This run uses the IHP SG13G2 PDK with a modified .lib file. The gates' delay, capacitance and power values were changed, so the results differ from those of the original IHP SG13G2. The other PDK files (.lef, .gds, wire RC) are unchanged.

File: config.mk
export PLATFORM = ihp-sg13g2
export DESIGN_NAME = permute_wb_drain_flat
export DESIGN_NICKNAME = d
export VERILOG_FILES = /design/src/rtl/permute_wb_drain_if.sv /design/src/rtl/permute_wb_drain.sv /design/src/flat_wrapper.sv
export SDC_FILE = /design/constraint.sdc
export NUM_CORES = 2
export LEC_CHECK = 0
export BUFFER_PORTS_ARGS = -buffer_cell sg13g2_buf_2
export CELL_PAD_IN_SITES_DETAIL_PLACEMENT = 1
export CELL_PAD_IN_SITES_GLOBAL_PLACEMENT = 1
export CORE_MARGIN = 35
export CORE_UTILIZATION = 31
export DETAILED_ROUTE_END_ITERATION = 12
export GPL_TIMING_DRIVEN = 0
export LIB_FILES = /design/modified/sg13g2_stdcell_typ_1p20V_25C.lib
export PLACE_DENSITY_LB_ADDON = 0.1
export SLEW_MARGIN = 20
export SYNTH_ARGS = -nofsm -noshare
export SYNTH_HDL_FRONTEND = slang
export SYNTH_SLANG_ARGS = --single-unit
export TNS_END_PERCENT = 1
File: constraint.sdc
create_clock -name clk -period 2.81 [get_ports clk]
set_input_delay 0.562 -clock clk [delete_from_list [all_inputs] [get_ports clk]]
set_output_delay 0.562 -clock clk [all_outputs]
set_load 0.01 [all_outputs]
File: src/rtl/permute_wb_drain_if.sv
// ============================================================================
// Module  : permute_wb_drain_if
// Brief   : Bundles the WBpipe3 writeback packet, the register-file write port
//           and the operand-forwarding lookup of the permute writeback drain.
// Revision: 1.0  initial release
// ============================================================================
`default_nettype none

interface permute_wb_drain_if #(
    parameter int unsigned DEPTH = 4
);
    localparam int unsigned C_CNT_W = $clog2(DEPTH) + 1;

    // Writeback packet: [0:127] data, [128:130] unit tag, [131] wr, [132:138] addr_rt
    logic [0:138]         wb_pkt;
    // Register-file write port
    logic                 rf_wready;
    logic                 rf_we;
    logic [0:6]           rf_waddr;
    logic [0:127]         rf_wdata;
    // Operand-forwarding lookup
    logic [0:6]           fwd_addr;
    logic                 fwd_hit;
    logic [0:127]         fwd_data;
    // Status
    logic [C_CNT_W-1:0]   count;
    logic                 overflow;

    // Producer / RF / issue-stage side
    modport master (
        output wb_pkt,
        output rf_wready,
        output fwd_addr,
        input  rf_we,
        input  rf_waddr,
        input  rf_wdata,
        input  fwd_hit,
        input  fwd_data,
        input  count,
        input  overflow
    );

    // Drain block side
    modport slave (
        input  wb_pkt,
        input  rf_wready,
        input  fwd_addr,
        output rf_we,
        output rf_waddr,
        output rf_wdata,
        output fwd_hit,
        output fwd_data,
        output count,
        output overflow
    );
endinterface

`default_nettype wire

File: src/rtl/permute_wb_drain.sv
// ============================================================================
// Module  : permute_wb_drain
// Brief   : In-order FIFO that captures permute-pipe writeback packets, drains
//           one entry per granted cycle into the RF write port, and answers
//           forwarding lookups for results still in flight.
// Revision: 1.0  initial release
// ============================================================================
`default_nettype none

module permute_wb_drain #(
    parameter int unsigned DEPTH = 4
) (
    input  wire logic             clk,
    input  wire logic             reset,   // asynchronous, active-low
    permute_wb_drain_if.slave     bus
);
    localparam int unsigned          C_PTR_W = $clog2(DEPTH);
    localparam int unsigned          C_CNT_W = $clog2(DEPTH) + 1;
    localparam logic [C_CNT_W-1:0]   C_FULL  = C_CNT_W'(DEPTH);
    localparam logic [C_PTR_W-1:0]   C_PTR_ONE = C_PTR_W'(1);
    localparam logic [C_CNT_W-1:0]   C_CNT_ONE = C_CNT_W'(1);

    // ------------------------------------------------------------------
    // Storage and control state
    // ------------------------------------------------------------------
    logic [0:6]           addr_mem_q [DEPTH];
    logic [0:127]         data_mem_q [DEPTH];

    logic [C_PTR_W-1:0]   wr_ptr_q, wr_ptr_d;
    logic [C_PTR_W-1:0]   rd_ptr_q, rd_ptr_d;
    logic [C_CNT_W-1:0]   count_q,  count_d;
    logic                 overflow_q, overflow_d;

    // ------------------------------------------------------------------
    // Packet field extraction
    // ------------------------------------------------------------------
    logic [0:127]         w_in_data;
    logic                 w_in_wr;
    logic [0:6]           w_in_addr;
    logic                 w_unused_tag;

    assign w_in_data    = bus.wb_pkt[0:127];
    assign w_in_wr      = bus.wb_pkt[131];
    assign w_in_addr    = bus.wb_pkt[132:138];
    // The unit tag carries no meaning at this end of the pipe.
    assign w_unused_tag = ^bus.wb_pkt[128:130];

    logic                 w_empty;
    logic                 w_full;
    logic                 w_pop;
    logic                 w_push;

    // Handshake decode: a pop frees the head slot, so a full FIFO can still
    // accept a packet in the same cycle it drains one.
    always_comb begin
        w_empty = (count_q == '0);
        w_full  = (count_q == C_FULL);
        w_pop   = !w_empty && bus.rf_wready;
        w_push  = w_in_wr && (!w_full || w_pop);
    end

    // Next-state for pointers, occupancy and the sticky drop flag.
    always_comb begin
        wr_ptr_d   = wr_ptr_q;
        rd_ptr_d   = rd_ptr_q;
        count_d    = count_q;
        overflow_d = overflow_q;

        if (w_push) begin
            wr_ptr_d = wr_ptr_q + C_PTR_ONE;
        end
        if (w_pop) begin
            rd_ptr_d = rd_ptr_q + C_PTR_ONE;
        end

        case ({w_push, w_pop})
            2'b10:   count_d = count_q + C_CNT_ONE;
            2'b01:   count_d = count_q - C_CNT_ONE;
            default: count_d = count_q;
        endcase

        // A valid packet arriving at a full FIFO with no drain is lost.
        if (w_in_wr && w_full && !w_pop) begin
            overflow_d = 1'b1;
        end
    end

    // Control state register; reset empties the FIFO immediately.
    always_ff @(posedge clk or negedge reset) begin
        if (!reset) begin
            wr_ptr_q   <= '0;
            rd_ptr_q   <= '0;
            count_q    <= '0;
            overflow_q <= 1'b0;
        end else begin
            wr_ptr_q   <= wr_ptr_d;
            rd_ptr_q   <= rd_ptr_d;
            count_q    <= count_d;
            overflow_q <= overflow_d;
        end
    end

    // Entry storage; contents are only observed through count, so no reset.
    always_ff @(posedge clk) begin
        if (w_push) begin
            addr_mem_q[wr_ptr_q] <= w_in_addr;
            data_mem_q[wr_ptr_q] <= w_in_data;
        end
    end

    // RF write port presents the head entry, zeroed when empty.
    always_comb begin
        bus.rf_we    = !w_empty;
        bus.rf_waddr = '0;
        bus.rf_wdata = '0;
        if (!w_empty) begin
            bus.rf_waddr = addr_mem_q[rd_ptr_q];
            bus.rf_wdata = data_mem_q[rd_ptr_q];
        end
    end

    // Forwarding lookup: walk entries oldest to youngest so the youngest
    // match wins, then let a valid incoming packet override everything.
    // The head is included even while it is being popped this cycle.
    always_comb begin
        logic [C_PTR_W-1:0] idx;
        bus.fwd_hit  = 1'b0;
        bus.fwd_data = '0;
        idx          = rd_ptr_q;
        for (int unsigned i = 0; i < DEPTH; i++) begin
            idx = rd_ptr_q + C_PTR_W'(i);
            if ((C_CNT_W'(i) < count_q) && (addr_mem_q[idx] == bus.fwd_addr)) begin
                bus.fwd_hit  = 1'b1;
                bus.fwd_data = data_mem_q[idx];
            end
        end
        if (w_in_wr && (w_in_addr == bus.fwd_addr)) begin
            bus.fwd_hit  = 1'b1;
            bus.fwd_data = w_in_data;
        end
        // Lookups are silenced while reset is held.
        if (!reset) begin
            bus.fwd_hit  = 1'b0;
            bus.fwd_data = '0;
        end
    end

    // Status outputs
    always_comb begin
        bus.count    = count_q;
        bus.overflow = overflow_q;
    end

endmodule

`default_nettype wire

File: src/flat_wrapper.sv
// flat-port wrapper written by rule: the top's interface ports become plain ports
module permute_wb_drain_flat 
#(
    parameter int unsigned DEPTH = 4
)
  (clk, reset, bus_wb_pkt, bus_rf_wready, bus_fwd_addr, bus_rf_we, bus_rf_waddr, bus_rf_wdata, bus_fwd_hit, bus_fwd_data, bus_count, bus_overflow);
  permute_wb_drain_if #(.DEPTH(DEPTH)) bus_i ();
  input  wire logic clk;
  input  wire logic reset;
  input wire logic [$bits(bus_i.wb_pkt)-1:0] bus_wb_pkt;
  input wire logic [$bits(bus_i.rf_wready)-1:0] bus_rf_wready;
  input wire logic [$bits(bus_i.fwd_addr)-1:0] bus_fwd_addr;
  output wire logic [$bits(bus_i.rf_we)-1:0] bus_rf_we;
  output wire logic [$bits(bus_i.rf_waddr)-1:0] bus_rf_waddr;
  output wire logic [$bits(bus_i.rf_wdata)-1:0] bus_rf_wdata;
  output wire logic [$bits(bus_i.fwd_hit)-1:0] bus_fwd_hit;
  output wire logic [$bits(bus_i.fwd_data)-1:0] bus_fwd_data;
  output wire logic [$bits(bus_i.count)-1:0] bus_count;
  output wire logic [$bits(bus_i.overflow)-1:0] bus_overflow;
  assign bus_i.wb_pkt = bus_wb_pkt;
  assign bus_i.rf_wready = bus_rf_wready;
  assign bus_i.fwd_addr = bus_fwd_addr;
  assign bus_rf_we = bus_i.rf_we;
  assign bus_rf_waddr = bus_i.rf_waddr;
  assign bus_rf_wdata = bus_i.rf_wdata;
  assign bus_fwd_hit = bus_i.fwd_hit;
  assign bus_fwd_data = bus_i.fwd_data;
  assign bus_count = bus_i.count;
  assign bus_overflow = bus_i.overflow;
  permute_wb_drain #(.DEPTH(DEPTH)) u_core (.clk(clk), .reset(reset), .bus(bus_i));
endmodule
File: ihp-sg13g2_excerpts/config.mk
# From ihp-sg13g2/config.mk (excerpt)
# The design's config.mk overrides what is set with ?=.
export DONT_USE_CELLS += \
sg13g2_lgcp_1 \
sg13g2_sighold \
sg13g2_slgcp_1 \
sg13g2_dfrbp_2
export IO_PLACER_V ?= Metal2
export IO_PLACER_H ?= Metal3
export CORE_MARGIN ?= 17.5
export PLACE_DENSITY ?= 0.65
export MIN_ROUTING_LAYER    ?= Metal2
export MAX_ROUTING_LAYER    ?= Metal5
File: ihp-sg13g2_excerpts/tech.lef
# From ihp-sg13g2/lef/sg13g2_tech.lef (excerpt)
LAYER Metal2
  TYPE ROUTING ;
  DIRECTION VERTICAL ;
  PITCH 0.48 ;
  WIDTH 0.20 ;
END Metal2
LAYER Metal3
  TYPE ROUTING ;
  DIRECTION HORIZONTAL ;
  PITCH 0.42 ;
  WIDTH 0.20 ;
END Metal3
LAYER Metal4
  TYPE ROUTING ;
  DIRECTION VERTICAL ;
  PITCH 0.48 ;
  WIDTH 0.20 ;
END Metal4
LAYER Metal5
  TYPE ROUTING ;
  DIRECTION HORIZONTAL ;
  PITCH 0.42 ;
  WIDTH 0.20 ;
END Metal5
# From ihp-sg13g2/lef/sg13g2_stdcell.lef (excerpt)
SITE CoreSite
  CLASS CORE ;
  SIZE 0.48 BY 3.78 ;
END CoreSite
File: ihp-sg13g2_excerpts/setRC.tcl
# From ihp-sg13g2/setRC.tcl (excerpt)
# kohm/um and pF/um, for estimates until the routed wires are extracted.
set_layer_rc -layer Metal2 -resistance 2.53519E-03 -capacitance 1.69121E-04
set_layer_rc -layer Metal3 -resistance 1.54329E-03 -capacitance 1.82832E-04
set_layer_rc -layer Metal4 -resistance 6.31424E-04 -capacitance 1.66454E-04
set_layer_rc -layer Metal5 -resistance 6.84051E-04 -capacitance 8.57431E-05
set_wire_rc -signal -resistance 2.07259E-03 -capacitance 1.73072E-04
set_wire_rc -clock -resistance 2.48603E-03 -capacitance 1.44812E-04
File: ihp-sg13g2_excerpts/modified/cells.lib
/* Modified .lib (not the original IHP SG13G2 values) */
/* An excerpt, not the whole library; the values are the modified ones that the flow read. It holds,
   for a selection of cell families, the type with the most total area after synthesis. It also
   covers part of the worst setup path after layout. Some of that path's arcs have their delay
   table, with only the index points near the path's slews and loads. Where several tables fit an
   arc's edges, the slowest sets its delay; tables that set no delay on this path are left out.
   Further tables are examples, with their first few index points only. Everything else is left out.
   */
/* /design/modified/sg13g2_stdcell_typ_1p20V_25C.lib (modified) */
library (sg13g2_stdcell_typ_1p20V_25C) {
  delay_model : table_lookup;
  capacitive_load_unit (1,pf);
  leakage_power_unit : "1pW";
  time_unit : "1ns";
  voltage_unit : "1V";
  nom_voltage : 1.2;
  power_lut_template (POWER_7x7ds1) {
    variable_1 : input_transition_time;
    variable_2 : total_output_net_capacitance;
  }
  lu_table_template (TIMING_DELAY_7x7ds1) {
    variable_1 : input_net_transition;
    variable_2 : total_output_net_capacitance;
  }
  power_lut_template (passive_POWER_7x1ds1) {
    variable_1 : input_transition_time;
  }
  cell (sg13g2_a21oi_1) {
    area : 9.072;
    cell_leakage_power : 54.949;
    pin (Y) {
      direction : "output";
      function : "!((A1*A2)+B1)";
      max_capacitance : 0.3;
    }
    pin (A1) {
      direction : "input";
      capacitance : 0.00352629;
      rise_capacitance : 0.00349353;
      fall_capacitance : 0.00355905;
    }
    pin (A2) {
      direction : "input";
      capacitance : 0.0035679;
      rise_capacitance : 0.00362211;
      fall_capacitance : 0.0035137;
    }
    pin (B1) {
      direction : "input";
      capacitance : 0.0033676;
      rise_capacitance : 0.0034501;
      fall_capacitance : 0.00328511;
    }
  }
  cell (sg13g2_a221oi_1) {
    area : 14.5152;
    pin (Y) {
      direction : "output";
      function : "!((A1*A2)+(B1*B2)+C1)";
      max_capacitance : 0.3;
      timing () {
        related_pin : "A2";
        timing_sense : negative_unate;
        timing_type : combinational;
        when : "(A1 * B1 * !B2 * !C1)";
        cell_rise (TIMING_DELAY_7x7ds1) {
          index_1 ("0.0966, 0.174, 0.3294");
          index_2 ("0.001, 0.0234");
          values ( \
            "0.14591, 0.342807", \
            "0.166061, 0.365758", \
            "0.196222, 0.407228" \
          );
        }
      }
    }
    pin (A1) {
      direction : "input";
      capacitance : 0.00347086;
      rise_capacitance : 0.00344126;
      fall_capacitance : 0.00350046;
    }
    pin (A2) {
      direction : "input";
      capacitance : 0.00351289;
      rise_capacitance : 0.00356939;
      fall_capacitance : 0.0034564;
    }
    pin (B1) {
      direction : "input";
      capacitance : 0.0034217;
      rise_capacitance : 0.00341197;
      fall_capacitance : 0.00343143;
    }
    pin (B2) {
      direction : "input";
      capacitance : 0.00353409;
      rise_capacitance : 0.00360974;
      fall_capacitance : 0.00345845;
    }
    pin (C1) {
      direction : "input";
      capacitance : 0.0033414;
      rise_capacitance : 0.00343204;
      fall_capacitance : 0.00325076;
    }
  }
  cell (sg13g2_and2_1) {
    area : 9.072;
    cell_leakage_power : 121.097;
    pin (X) {
      direction : "output";
      function : "(A*B)";
      max_capacitance : 0.3;
      timing () {
        related_pin : "A";
        timing_sense : positive_unate;
        timing_type : combinational;
        cell_rise (TIMING_DELAY_7x7ds1) {
          index_1 ("0.0186, 0.0966");
          index_2 ("0.001, 0.0234, 0.039");
          values ( \
            "0.0656345, 0.133731, 0.176997", \
            "0.0975023, 0.166563, 0.209753" \
          );
        }
      }
    }
    pin (A) {
      direction : "input";
      capacitance : 0.00333075;
      rise_capacitance : 0.00333312;
      fall_capacitance : 0.00332837;
    }
    pin (B) {
      direction : "input";
      capacitance : 0.00332232;
      rise_capacitance : 0.00339224;
      fall_capacitance : 0.00325239;
    }
  }
  cell (sg13g2_buf_1) {
    area : 7.2576;
    cell_leakage_power : 59.5712;
    pin (X) {
      direction : "output";
      function : "A";
      max_capacitance : 0.3;
    }
    pin (A) {
      direction : "input";
      capacitance : 0.00269343;
      rise_capacitance : 0.00272835;
      fall_capacitance : 0.00265852;
    }
  }
  cell (sg13g2_buf_2) {
    area : 9.072;
    pin (X) {
      direction : "output";
      function : "A";
      max_capacitance : 0.6;
      timing () {
        related_pin : "A";
        timing_sense : positive_unate;
        timing_type : combinational;
        cell_rise (TIMING_DELAY_7x7ds1) {
          index_1 ("0.0186, 0.0966");
          index_2 ("0.001, 0.0468");
          values ( \
            "0.0700854, 0.157753", \
            "0.116886, 0.205904" \
          );
        }
      }
    }
    pin (A) {
      direction : "input";
      capacitance : 0.00311692;
      rise_capacitance : 0.00316897;
      fall_capacitance : 0.00306487;
    }
  }
  cell (sg13g2_dfrbpq_1) {
    area : 48.9888;
    cell_leakage_power : 301.204;
    pin (Q) {
      direction : "output";
      function : "IQ";
      max_capacitance : 0.3;
    }
    pin (CLK) {
      direction : "input";
      capacitance : 0.0034898;
      rise_capacitance : 0.00374138;
      fall_capacitance : 0.00319628;
      internal_power () {
        rise_power (passive_POWER_7x1ds1) {
          index_1 ("0.0186, 0.0966, 0.174");
          values ( \
            "0.0082851, 0.00799537, 0.00801517" \
          );
        }
      }
    }
    pin (D) {
      direction : "input";
      capacitance : 0.00178872;
      rise_capacitance : 0.00177601;
      fall_capacitance : 0.00180145;
    }
    pin (RESET_B) {
      direction : "input";
      capacitance : 0.00640919;
      rise_capacitance : 0.0064217;
      fall_capacitance : 0.00639876;
    }
    ff (IQ,IQN) {
      clear : "RESET_B'";
      clocked_on : "CLK";
      next_state : "D";
    }
  }
  cell (sg13g2_dfrbpq_2) {
    area : 50.8032;
    pin (Q) {
      direction : "output";
      function : "IQ";
      max_capacitance : 0.6;
      timing () {
        related_pin : "CLK";
        timing_sense : non_unate;
        timing_type : rising_edge;
        cell_rise (TIMING_DELAY_7x7ds1) {
          index_1 ("0.0186, 0.0966");
          index_2 ("0.001, 0.0468");
          values ( \
            "0.172503, 0.246422", \
            "0.211179, 0.285089" \
          );
        }
      }
    }
    pin (CLK) {
      direction : "input";
      capacitance : 0.00350162;
      rise_capacitance : 0.00375363;
      fall_capacitance : 0.00320759;
    }
    pin (D) {
      direction : "input";
      capacitance : 0.00179333;
      rise_capacitance : 0.0017808;
      fall_capacitance : 0.00180588;
    }
    pin (RESET_B) {
      direction : "input";
      capacitance : 0.00646471;
      rise_capacitance : 0.00647776;
      fall_capacitance : 0.00645383;
    }
    ff (IQ,IQN) {
      clear : "RESET_B'";
      clocked_on : "CLK";
      next_state : "D";
    }
  }
  cell (sg13g2_inv_1) {
    area : 5.4432;
    cell_leakage_power : 51.0326;
    pin (Y) {
      direction : "output";
      function : "!(A)";
      max_capacitance : 0.3;
      timing () {
        related_pin : "A";
        timing_sense : negative_unate;
        timing_type : combinational;
        cell_rise (TIMING_DELAY_7x7ds1) {
          index_1 ("0.0186, 0.0966");
          index_2 ("0.001, 0.0234");
          values ( \
            "0.0215929, 0.0891417", \
            "0.0418251, 0.133748" \
          );
        }
      }
    }
    pin (A) {
      direction : "input";
      capacitance : 0.0029248;
      rise_capacitance : 0.00297758;
      fall_capacitance : 0.00287202;
    }
  }
  cell (sg13g2_mux2_1) {
    area : 18.144;
    cell_leakage_power : 179.827;
    pin (X) {
      direction : "output";
      function : "(!S*A0)+(S*A1)";
      max_capacitance : 0.3;
      timing () {
        related_pin : "S";
        timing_sense : negative_unate;
        timing_type : combinational;
        when : "(A0 * !A1)";
        cell_fall (TIMING_DELAY_7x7ds1) {
          index_1 ("0.0186, 0.0966");
          index_2 ("0.001, 0.0234, 0.039");
          values ( \
            "0.146923, 0.216965, 0.25526", \
            "0.182312, 0.252277, 0.290701" \
          );
        }
      }
      internal_power () {
        related_pin : "S";
        rise_power (POWER_7x7ds1) {
          index_1 ("0.0186, 0.0966, 0.174");
          index_2 ("0.001, 0.0234");
          values ( \
            "0.0110737, 0.011538", \
            "0.0109622, 0.011403", \
            "0.0109242, 0.0112786" \
          );
        }
      }
    }
    pin (A0) {
      direction : "input";
      capacitance : 0.00325324;
      rise_capacitance : 0.00330292;
      fall_capacitance : 0.00320355;
    }
    pin (A1) {
      direction : "input";
      capacitance : 0.00337499;
      rise_capacitance : 0.00342447;
      fall_capacitance : 0.00332551;
    }
    pin (S) {
      direction : "input";
      capacitance : 0.00590886;
      rise_capacitance : 0.00596301;
      fall_capacitance : 0.00585472;
    }
  }
  cell (sg13g2_nand2_1) {
    area : 7.2576;
    cell_leakage_power : 69.0588;
    pin (Y) {
      direction : "output";
      function : "!(A*B)";
      max_capacitance : 0.3;
    }
    pin (A) {
      direction : "input";
      capacitance : 0.00352083;
      rise_capacitance : 0.00357172;
      fall_capacitance : 0.00346995;
    }
    pin (B) {
      direction : "input";
      capacitance : 0.00363331;
      rise_capacitance : 0.00377716;
      fall_capacitance : 0.00348944;
    }
  }
  cell (sg13g2_nand4_1) {
    area : 10.8864;
    pin (Y) {
      direction : "output";
      function : "!(A*B*C*D)";
      max_capacitance : 0.3;
      timing () {
        related_pin : "C";
        timing_sense : negative_unate;
        timing_type : combinational;
        cell_fall (TIMING_DELAY_7x7ds1) {
          index_1 ("0.0186, 0.0966, 0.174");
          index_2 ("0.001, 0.0234");
          values ( \
            "0.10453, 0.33939", \
            "0.138389, 0.378975", \
            "0.162047, 0.413384" \
          );
        }
      }
    }
    pin (A) {
      direction : "input";
      capacitance : 0.00350266;
      rise_capacitance : 0.00354101;
      fall_capacitance : 0.00346429;
    }
    pin (B) {
      direction : "input";
      capacitance : 0.00367261;
      rise_capacitance : 0.00379052;
      fall_capacitance : 0.0035547;
    }
    pin (C) {
      direction : "input";
      capacitance : 0.00369547;
      rise_capacitance : 0.00382887;
      fall_capacitance : 0.00356206;
    }
    pin (D) {
      direction : "input";
      capacitance : 0.00365919;
      rise_capacitance : 0.00380795;
      fall_capacitance : 0.00351045;
    }
  }
  cell (sg13g2_nor2_1) {
    area : 7.2576;
    cell_leakage_power : 37.3156;
    pin (Y) {
      direction : "output";
      function : "!(A+B)";
      max_capacitance : 0.3;
      timing () {
        related_pin : "A";
        timing_sense : negative_unate;
        timing_type : combinational;
        cell_rise (TIMING_DELAY_7x7ds1) {
          index_1 ("0.0186, 0.0966, 0.174");
          index_2 ("0.001, 0.0234");
          values ( \
            "0.0444648, 0.183292", \
            "0.0695472, 0.216282", \
            "0.0831761, 0.245068" \
          );
        }
      }
    }
    pin (A) {
      direction : "input";
      capacitance : 0.00389207;
      rise_capacitance : 0.00385559;
      fall_capacitance : 0.00392855;
    }
    pin (B) {
      direction : "input";
      capacitance : 0.0037364;
      rise_capacitance : 0.00383075;
      fall_capacitance : 0.00364204;
    }
  }
  cell (sg13g2_o21ai_1) {
    area : 9.072;
    cell_leakage_power : 94.98;
    pin (Y) {
      direction : "output";
      function : "!((A1+A2)*B1)";
      max_capacitance : 0.3;
      timing () {
        related_pin : "A1";
        timing_sense : negative_unate;
        timing_type : combinational;
        cell_rise (TIMING_DELAY_7x7ds1) {
          index_1 ("0.0186, 0.0966, 0.174");
          index_2 ("0.001, 0.0234");
          values ( \
            "0.046789, 0.156539", \
            "0.0667438, 0.179222", \
            "0.0797188, 0.198635" \
          );
        }
      }
      internal_power () {
        related_pin : "B1";
        rise_power (POWER_7x7ds1) {
          index_1 ("0.0186, 0.0966, 0.174");
          index_2 ("0.001, 0.0234");
          values ( \
            "0.0022785, 0.00296946", \
            "0.00207216, 0.00265191", \
            "0.00227165, 0.00245729" \
          );
        }
      }
    }
    pin (A1) {
      direction : "input";
      capacitance : 0.00424815;
      rise_capacitance : 0.00436487;
      fall_capacitance : 0.00413144;
    }
    pin (A2) {
      direction : "input";
      capacitance : 0.00420916;
      rise_capacitance : 0.0044447;
      fall_capacitance : 0.00397361;
    }
    pin (B1) {
      direction : "input";
      capacitance : 0.00404413;
      rise_capacitance : 0.00415752;
      fall_capacitance : 0.00393075;
    }
  }
  cell (sg13g2_or2_1) {
    area : 9.072;
    cell_leakage_power : 94.2139;
    pin (X) {
      direction : "output";
      function : "(A+B)";
      max_capacitance : 0.3;
      timing () {
        related_pin : "A";
        timing_sense : positive_unate;
        timing_type : combinational;
        cell_rise (TIMING_DELAY_7x7ds1) {
          index_1 ("0.0186, 0.0966");
          index_2 ("0.001, 0.0234");
          values ( \
            "0.0467844, 0.101543", \
            "0.0776302, 0.132823" \
          );
        }
      }
    }
    pin (A) {
      direction : "input";
      capacitance : 0.00311063;
      rise_capacitance : 0.00309872;
      fall_capacitance : 0.00312252;
    }
    pin (B) {
      direction : "input";
      capacitance : 0.00289437;
      rise_capacitance : 0.00295969;
      fall_capacitance : 0.00282904;
    }
  }
  cell (sg13g2_tiehi) {
    area : 7.2576;
    cell_leakage_power : 24.3878;
    pin (L_HI) {
      direction : "output";
      function : "1";
    }
  }
  cell (sg13g2_xnor2_1) {
    area : 14.5152;
    cell_leakage_power : 124.651;
    pin (Y) {
      direction : "output";
      function : "!(A^B)";
      max_capacitance : 0.3;
      timing () {
        related_pin : "B";
        timing_sense : non_unate;
        timing_type : combinational;
        cell_rise (TIMING_DELAY_7x7ds1) {
          index_1 ("0.0186, 0.0966");
          index_2 ("0.001, 0.0234, 0.039");
          values ( \
            "0.0414832, 0.158585, 0.237805", \
            "0.0663864, 0.190276, 0.269752" \
          );
        }
      }
    }
    pin (A) {
      direction : "input";
      capacitance : 0.00719589;
      rise_capacitance : 0.00723837;
      fall_capacitance : 0.00715341;
    }
    pin (B) {
      direction : "input";
      capacitance : 0.00651304;
      rise_capacitance : 0.0065403;
      fall_capacitance : 0.00648577;
    }
  }
}
(results with the modified .lib)
Word level (Yosys, flattened, before mapping). Memories as Yosys holds them, arrays and structs flattened. Index checks and enable logic that the tools add are counted.

Register bits after elaboration: 8. RAM bits: 540. Input bits: 149. Output and inout port bits: 269. Memories: 2.

Memories: u_core.data_mem_q (words 4, width 128, read ports 4, clocked after memory_dff 0, write ports 1, RTL line permute_wb_drain.sv:27) `logic [0:127] data_mem_q [DEPTH];`; u_core.addr_mem_q (words 4, width 7, read ports 4, clocked after memory_dff 0, write ports 1, RTL line permute_wb_drain.sv:26) `logic [0:6] addr_mem_q [DEPTH];`.

Add/sub/neg operators: 6. Magnitude comparators: 4. Equal/unequal tests: 8. Muxes and demuxes: 17. Reduce and logical (&&, ||, !) cells: 15.

Operators with widths (count): $mux W128 (7); $eq A7 B7 Y1 (5); $logic_and A1 B1 Y1 (9); $mux W1 (8); $mux W7 (1); $lt A1 B3 Y1 const A (2); $lt A2 B3 Y1 const A (2); $pmux W3 S2 (1); $add A2 B1 Y2 const B (2); $add A2 B2 Y2 const B (2); $add A3 B1 Y3 const B (1); $eq A3 B3 Y1 const B (1); $logic_not A1 Y1 (3); $logic_not A3 Y1 (1); $sub A3 B1 Y3 const B (1); $eq A2 B1 Y1 const B (1); $eq A2 B2 Y1 const B (1); $reduce_bool A2 Y1 (1); $logic_or A1 B1 Y1 (1).

Logic depth before layout (Yosys ltp). An unclocked memory read counts as a cell.

Word-level depth: 9. Mapped depth: 16. Gate-level depth less buffers: 8.

Least setup slack after synthesis. Ideal clock, no wire load.

Path kind: input port to output port. From: input bus_fwd_addr[3]. To: output bus_fwd_data[98]. Arrival time: 2212 ps. Data required time: 2248 ps. Setup slack: 36 ps. Cell stages on the path: 14. Path buffers: 6. Cell sequence: buf_2 > inv_1 > a22oi_1 > nand4_1 > a221oi_1 > buf_2 > buf_8 > and2_1 > buf_8 > buf_16 > buf_8 > a21oi_1 > a221oi_1 > a21o_1.

Cells in the longest elaborated chain, start to end: 8.

RTL lines: start, declared (RTL line flat_wrapper.sv:12) `input wire logic [$bits(bus_i.fwd_addr)-1:0] bus_fwd_addr;`; $eq A7 B7 Y1 (RTL line permute_wb_drain.sv:132) `if ((C_CNT_W'(i) < count_q) && (addr_mem_q[idx] == bus.fwd_addr)) begin`; $logic_and A1 B1 Y1 (RTL line permute_wb_drain.sv:132); $mux W128 (4 in a row) (RTL line permute_wb_drain.sv:132); $mux W128 (*) (RTL line permute_wb_drain.sv:137) `if (w_in_wr && (w_in_addr == bus.fwd_addr)) begin`; $mux W128 (*) (RTL line permute_wb_drain.sv:142) `if (!reset) begin`; end, declared (RTL line flat_wrapper.sv:17) `output wire logic [$bits(bus_i.fwd_data)-1:0] bus_fwd_data;`.

Mark *: on every way between the ends. The rest lies on a longest branch, timed or not.

Final worst setup path.
From: register u_core.rd_ptr_q[1]. To: output bus_fwd_data[119].

Cells in the longest elaborated chain, start to end: 9.

RTL lines: start, declared (RTL line permute_wb_drain.sv:30) `logic [C_PTR_W-1:0] rd_ptr_q, rd_ptr_d;`; start signal, assigned (RTL line permute_wb_drain.sv:97) `rd_ptr_q <= rd_ptr_d;`; $add A2 B1 Y2 or $mem_v2 Z4 W7 (tied branches); $mem_v2 Z4 W7 or $eq A7 B7 Y1 (tied branches); $eq A7 B7 Y1 or $logic_and A1 B1 Y1 (tied branches) (RTL line permute_wb_drain.sv:132); $logic_and A1 B1 Y1 or $mux W128 (tied branches) (RTL line permute_wb_drain.sv:132); $mux W128 (2 in a row) (RTL line permute_wb_drain.sv:132); $mux W128 (*) (RTL line permute_wb_drain.sv:132); $mux W128 (*) (RTL line permute_wb_drain.sv:137); $mux W128 (*) (RTL line permute_wb_drain.sv:142).

Marks and branches as above.

Cells and area after synthesis, for the excerpt's cell types.
Cells by type: dfrbpq_1 (count 548, area of all instances 26845.9 um^2); mux2_1 (count 1011, area of all instances 18343.6 um^2); o21ai_1 (count 606, area of all instances 5497.6 um^2); a21oi_1 (count 394, area of all instances 3574.4 um^2); nand2_1 (count 398, area of all instances 2888.5 um^2); buf_1 (count 302, area of all instances 2191.8 um^2); buf_2 (count 233, area of all instances 2113.8 um^2); nor2_1 (count 257, area of all instances 1865.2 um^2); a221oi_1 (count 82, area of all instances 1190.2 um^2); and2_1 (count 121, area of all instances 1097.7 um^2); inv_1 (count 127, area of all instances 691.3 um^2); nand4_1 (count 49, area of all instances 533.4 um^2); xnor2_1 (count 31, area of all instances 450.0 um^2); or2_1 (count 46, area of all instances 417.3 um^2); tiehi (count 1, area of all instances 7.3 um^2); other types (24) (count 841, area of all instances 9930.1 um^2); all cells (count 5047, area of all instances 77638.0 um^2).

Worst setup path after layout, arc by arc. With extracted wires. A load is pins plus wire; the timer also models wire resistance, so a delay can differ from the table's value at that load.

Path kind: flip-flop to output port. Clock arrival at the launching flip-flop: 0.5013 ns.

Arcs: dfrbpq_2 (timing arc CLK to Q, edges rise to rise, wire delay to the input 0.0000 ns, slew at the input 0.0348 ns, fanout 1, load capacitance 0.0112 pF, cell delay 0.1970 ns, arrival at the output 0.6982 ns); buf_8 (timing arc A to X, edges rise to rise, wire delay to the input 0.0001 ns, slew at the input 0.0379 ns, fanout 4, load capacitance 0.0524 pF, cell delay 0.1062 ns, arrival at the output 0.8046 ns); buf_16 (timing arc A to X, edges rise to rise, wire delay to the input 0.0015 ns, slew at the input 0.0482 ns, fanout 2, load capacitance 0.0358 pF, cell delay 0.0964 ns, arrival at the output 0.9024 ns); buf_16 (timing arc A to X, edges rise to rise, wire delay to the input 0.0006 ns, slew at the input 0.0298 ns, fanout 8, load capacitance 0.0782 pF, cell delay 0.0955 ns, arrival at the output 0.9985 ns); mux2_1 (timing arc S to X, edges rise to fall, wire delay to the input 0.0007 ns, slew at the input 0.0406 ns, fanout 1, load capacitance 0.0081 pF, cell delay 0.1791 ns, arrival at the output 1.1783 ns); xnor2_1 (timing arc B to Y, edges fall to rise, wire delay to the input 0.0001 ns, slew at the input 0.0520 ns, fanout 2, load capacitance 0.0138 pF, cell delay 0.1206 ns, arrival at the output 1.2990 ns); nand4_1 (timing arc C to Y, edges rise to fall, wire delay to the input 0.0003 ns, slew at the input 0.1259 ns, fanout 1, load capacitance 0.0075 pF, cell delay 0.2182 ns, arrival at the output 1.5175 ns); a221oi_1 (timing arc A2 to Y, edges fall to rise, wire delay to the input 0.0001 ns, slew at the input 0.1614 ns, fanout 1, load capacitance 0.0184 pF, cell delay 0.3176 ns, arrival at the output 1.8352 ns); buf_4 (timing arc A to X, edges rise to rise, wire delay to the input 0.0006 ns, slew at the input 0.2825 ns, fanout 3, load capacitance 0.0668 pF, cell delay 0.2883 ns, arrival at the output 2.1241 ns); buf_16 (timing arc A to X, edges rise to rise, wire delay to the input 0.0011 ns, slew at the input 0.1107 ns, fanout 2, load capacitance 0.0327 pF, cell delay 0.1305 ns, arrival at the output 2.2557 ns); buf_16 (timing arc A to X, edges rise to rise, wire delay to the input 0.0006 ns, slew at the input 0.0327 ns, fanout 8, load capacitance 0.1798 pF, cell delay 0.1147 ns, arrival at the output 2.3710 ns); and2_1 (timing arc A to X, edges rise to rise, wire delay to the input 0.0148 ns, slew at the input 0.0780 ns, fanout 1, load capacitance 0.0113 pF, cell delay 0.1214 ns, arrival at the output 2.5072 ns); buf_8 (timing arc A to X, edges rise to rise, wire delay to the input 0.0001 ns, slew at the input 0.0605 ns, fanout 2, load capacitance 0.0457 pF, cell delay 0.1171 ns, arrival at the output 2.6244 ns); buf_16 (timing arc A to X, edges rise to rise, wire delay to the input 0.0002 ns, slew at the input 0.0454 ns, fanout 8, load capacitance 0.2182 pF, cell delay 0.1363 ns, arrival at the output 2.7609 ns); buf_16 (timing arc A to X, edges rise to rise, wire delay to the input 0.0043 ns, slew at the input 0.0846 ns, fanout 3, load capacitance 0.0659 pF, cell delay 0.1253 ns, arrival at the output 2.8904 ns); buf_16 (timing arc A to X, edges rise to rise, wire delay to the input 0.0033 ns, slew at the input 0.0402 ns, fanout 8, load capacitance 0.0638 pF, cell delay 0.0984 ns, arrival at the output 2.9922 ns); a221oi_1 (timing arc A2 to Y, edges rise to fall, wire delay to the input 0.0008 ns, slew at the input 0.0372 ns, fanout 1, load capacitance 0.0063 pF, cell delay 0.0854 ns, arrival at the output 3.0784 ns); a21oi_1 (timing arc B1 to Y, edges fall to rise, wire delay to the input 0.0001 ns, slew at the input 0.0904 ns, fanout 1, load capacitance 0.0060 pF, cell delay 0.0989 ns, arrival at the output 3.1774 ns); a21o_1 (timing arc A2 to X, edges rise to rise, wire delay to the input 0.0001 ns, slew at the input 0.0824 ns, fanout 1, load capacitance 0.0211 pF, cell delay 0.1719 ns, arrival at the output 3.3493 ns); buf_2 (timing arc A to X, edges rise to rise, wire delay to the input 0.0006 ns, slew at the input 0.0954 ns, fanout 1, load capacitance 0.0168 pF, cell delay 0.1467 ns, arrival at the output 3.4966 ns).

Arrival time: 3.4968 ns. Data required time: 2.2480 ns. Setup slack: -1.2488 ns.

(results with the modified .lib)
==> results.cfg <==
[cts]
cts.sinks = 548
postCtsHoldBufs = 0
htreeDepth = 4
cts_tree = done
insertion_delay_ns = 0.51
cts_max_path_buffers = 3
clk_root_buffer_cell = buf_16
cts.clk_slew.worst_paths_ns = 0.03
cts_buffers = 86

[synthesis]
synth-seq-cells = 548
synth_top_flop_cell = dfrbpq_1
ys_seq_area_frac = 0.346
synth_cell_types = 39
synthesis.instances = 5047
syn_area_mm2 = 0.0776
yosys_warnings = 1
avgSynthCellArea_um2 = 15.4

[setup_path]
crit_path_frequent_cell = buf_16
cp_num_buf_inv = 11
required_ns = 2.25
cp_cell_sequence = buf_8, buf_16, buf_16, mux2_1, xnor2_1, nand4_1, a221oi_1, buf_4, buf_16, buf_16, and2_1, buf_8, buf_16, buf_16, buf_16, a221oi_1, a21oi_1, a21o_1, buf_2
path_delay_family = buffers and inverters
cpMaxStageDelayCell = a221oi_1
worstPathArrival_ns = 3.50
crit_type = register to primary output
startpoint_type = register
crit_fanout = 8
max_stage_delay_ns = 0.32
worst_setup_path_end_kind = primary output

[power_and_ir_drop]
p_per_area_mw_per_mm2 = 567
irDropWorstVdd_mv = 14.9
leakagePower_nw = 4260

[drt]
drc = 0
drt_iter0_drc = 3845
avgViaCountPerCell = 6.96
drtPass1Iterations = 5
vias = 44700
final_antenna_net_count = 0
routed_wl_um = 353000
detail_route.wl_per_cell_um = 55.0

[timing]
period_needed_ns = 4.06
drv_fanout = 2
max_slew.worst_pin.slew_ns = 1.19
setup_viol = 258
hold_violations = 0
fmaxAchievable_mhz = 246
worst_slack_ns = -1.25
relSlewSlack = 0.527
report.final.slew_viol_count = 0
fin_crit_sh = 1.44
rsz0062_at_grt = true
finClkSkew_ns = 0.00875

[place]
port_buffers = 270
place.gp.congestion = 0.533
dp_hpwl_um = 290000
place_ws_ns = -3.03

[global_route]
grt_use_total = 0.135
grt_max_degree = 17
grt_pass1_wl_um = 465000
antenna_found_initial = 18
grt_pass1_vias = 45000
overflow = 0

[flow_run]
maxCapViolCount = 0

[die]
start_util = 0.313
dieArea_mm2 = 0.325
die_y_um = 570
n_tap_cell = 0
ios = 418
rows = 131
die_w_um = 570
core_mm2 = 0.248

[run_status]
violations = max-fanout violations, negative setup slack
status = complete, but fails checks

[cells_and_area]
fillers = 17200
area_growth_pct = 27.9
nNetsFinal = 6562
drive_gt1_frac = 0.195
utilization = 0.401

[min_path]
hp-class = input port to async pin
[routing by layer]
metal,GRT usage,share of wire,wire length [um],vias up
Metal1,-,-,-,20300
Metal2,0.308,0.47,167000,22200
Metal3,0.228,0.46,163000,2075
Metal4,0.0111,0.063,22300,83
Metal5,0.000628,0.0038,1360,-
[final timing paths]
| kind | start | slack (ns) | cells past startpoint | end |
|---|---|---|---|---|
| max in group asynchronous | reset | 2.07 | 2 | u_core.wr_ptr_q[0] |
| worst max-delay path | u_core.rd_ptr_q[1] | -1.25 | 19 | bus_fwd_data[119] |
| min in group clk | u_core.bus.overflow | 0.30 | 1 | u_core.bus.overflow |
| worst min-delay path | reset | 0.27 | 1 | u_core.rd_ptr_q[0] |
| worst max register to register | u_core.bus.count[0] | 0.12 | 10 | u_core.data_mem_q[0][98] |
| worst min register to register | u_core.bus.overflow | 0.30 | 1 | u_core.bus.overflow |
[cell type report]
class | instances | area (um2) | share of cell area
Multi-Input combinational cell | 3736 | 44600 | 0.449
Sequential cell | 548 | 26800 | 0.270
Timing Repair Buffer | 741 | 10500 | 0.106
Buffer | 633 | 8260 | 0.0832
Clock buffer | 97 | 4400 | 0.0443
Tie cell | 540 | 3920 | 0.0395
Inverter | 127 | 695 | 0.00700
Antenna cell | 4 | 21.8 | 0.000219
Clock inverter | 1 | 10.9 | 0.000110
[synth_stat cells (39+ instances only)]
cell	number	share of area
nor4_1	110	0.015
nand2b_1	92	0.011
buf_4	57	0.011
and2_1	121	0.014
or2_1	46	0.0054
nor3_1	120	0.014
nand3b_1	43	0.0070
o21ai_1	606	0.071
a221oi_1	82	0.015
buf_8	39	0.012
inv_1	127	0.0089
nand3_1	69	0.0081
nand4_1	49	0.0069
nand2_1	398	0.037
mux2_1	1011	0.24
dfrbpq_1	548	0.35
nor2_1	257	0.024
a21oi_1	394	0.046
buf_2	233	0.027
nor2b_1	135	0.016
buf_1	302	0.028
a21o_1	120	0.020
[registers in the layout, summed over array words and instances (netlist names)]
signal,count
u_core.addr_mem_q,28
u_core.bus.count,3
u_core.bus.overflow,1
u_core.data_mem_q,512
u_core.rd_ptr_q,2
u_core.wr_ptr_q,2
[logic make-up after synthesis]
logic type             count (synthesis)  share of synthesized area
flip-flops                           548                      0.346
XOR/XNOR                              41                    0.00767
multiplexers                        1021                      0.241
AO/OA/AOI/OAI                       1208                      0.153
buffers and inverters                762                     0.0892
other                                  1                  0.0000935
AND/OR/NAND/NOR                     1466                      0.163
[per-stage QoR]
stage | power, mW | area, um2 | TNS [ns] | hold WS (ns) | std cells
6_report | 56.3 | 99300 | -198.96 | 0.267 | 6427
5_1_grt | 59.1 | 99200 | -281.22 | 0.121 | 6423
4_1_cts | 55.1 | 97300 | -365.00 | 0.115 | 6417
3_5_place_dp | 45.8 | 87200 | -867.80 | 0.295 | 6299
3_3_place_gp | 43.9 | 84000 | -184.69 | 0.284 | 5856
2_1_floorplan | 33.6 | 81600 | 0 | 0.299 | 5586
[cells in the final DEF, fill, tap and decap left out, drive strengths merged, types with 49 or more instances in the layout]
| master | instances |
|---|---|
| inv | 128 |
| tiehi | 540 |
| and2 | 121 |
| nor3 | 121 |
| nor2b | 136 |
| nor4 | 111 |
| dfrbpq | 548 |
| o21ai | 606 |
| nand2b | 102 |
| a21o | 120 |
| a221oi | 82 |
| a21oi | 396 |
| nand3 | 69 |
| mux2 | 1011 |
| buf | 1471 |
| nor2 | 258 |
| nand2 | 400 |
| nand4 | 49 |
[power breakdown]
group | switching, mW | total, mW | internal (mW)
Combinational | 19.5 | 35.1 | 15.6
Clock | 3.23 | 7.05 | 3.81
Sequential | 2.16 | 14.1 | 12.0
[repair_timing]
| action | CTS | global route |
|---|---|---|
| pin swaps | 64 | 71 |
| setup endpoints to repair | 581 | 678 |
| resized for setup | 899 | 278 |
| hold endpoints to repair | 0 | 0 |
| setup buffers | 22 | 6 |
Note: power is estimated with default switching activity, not from simulation.
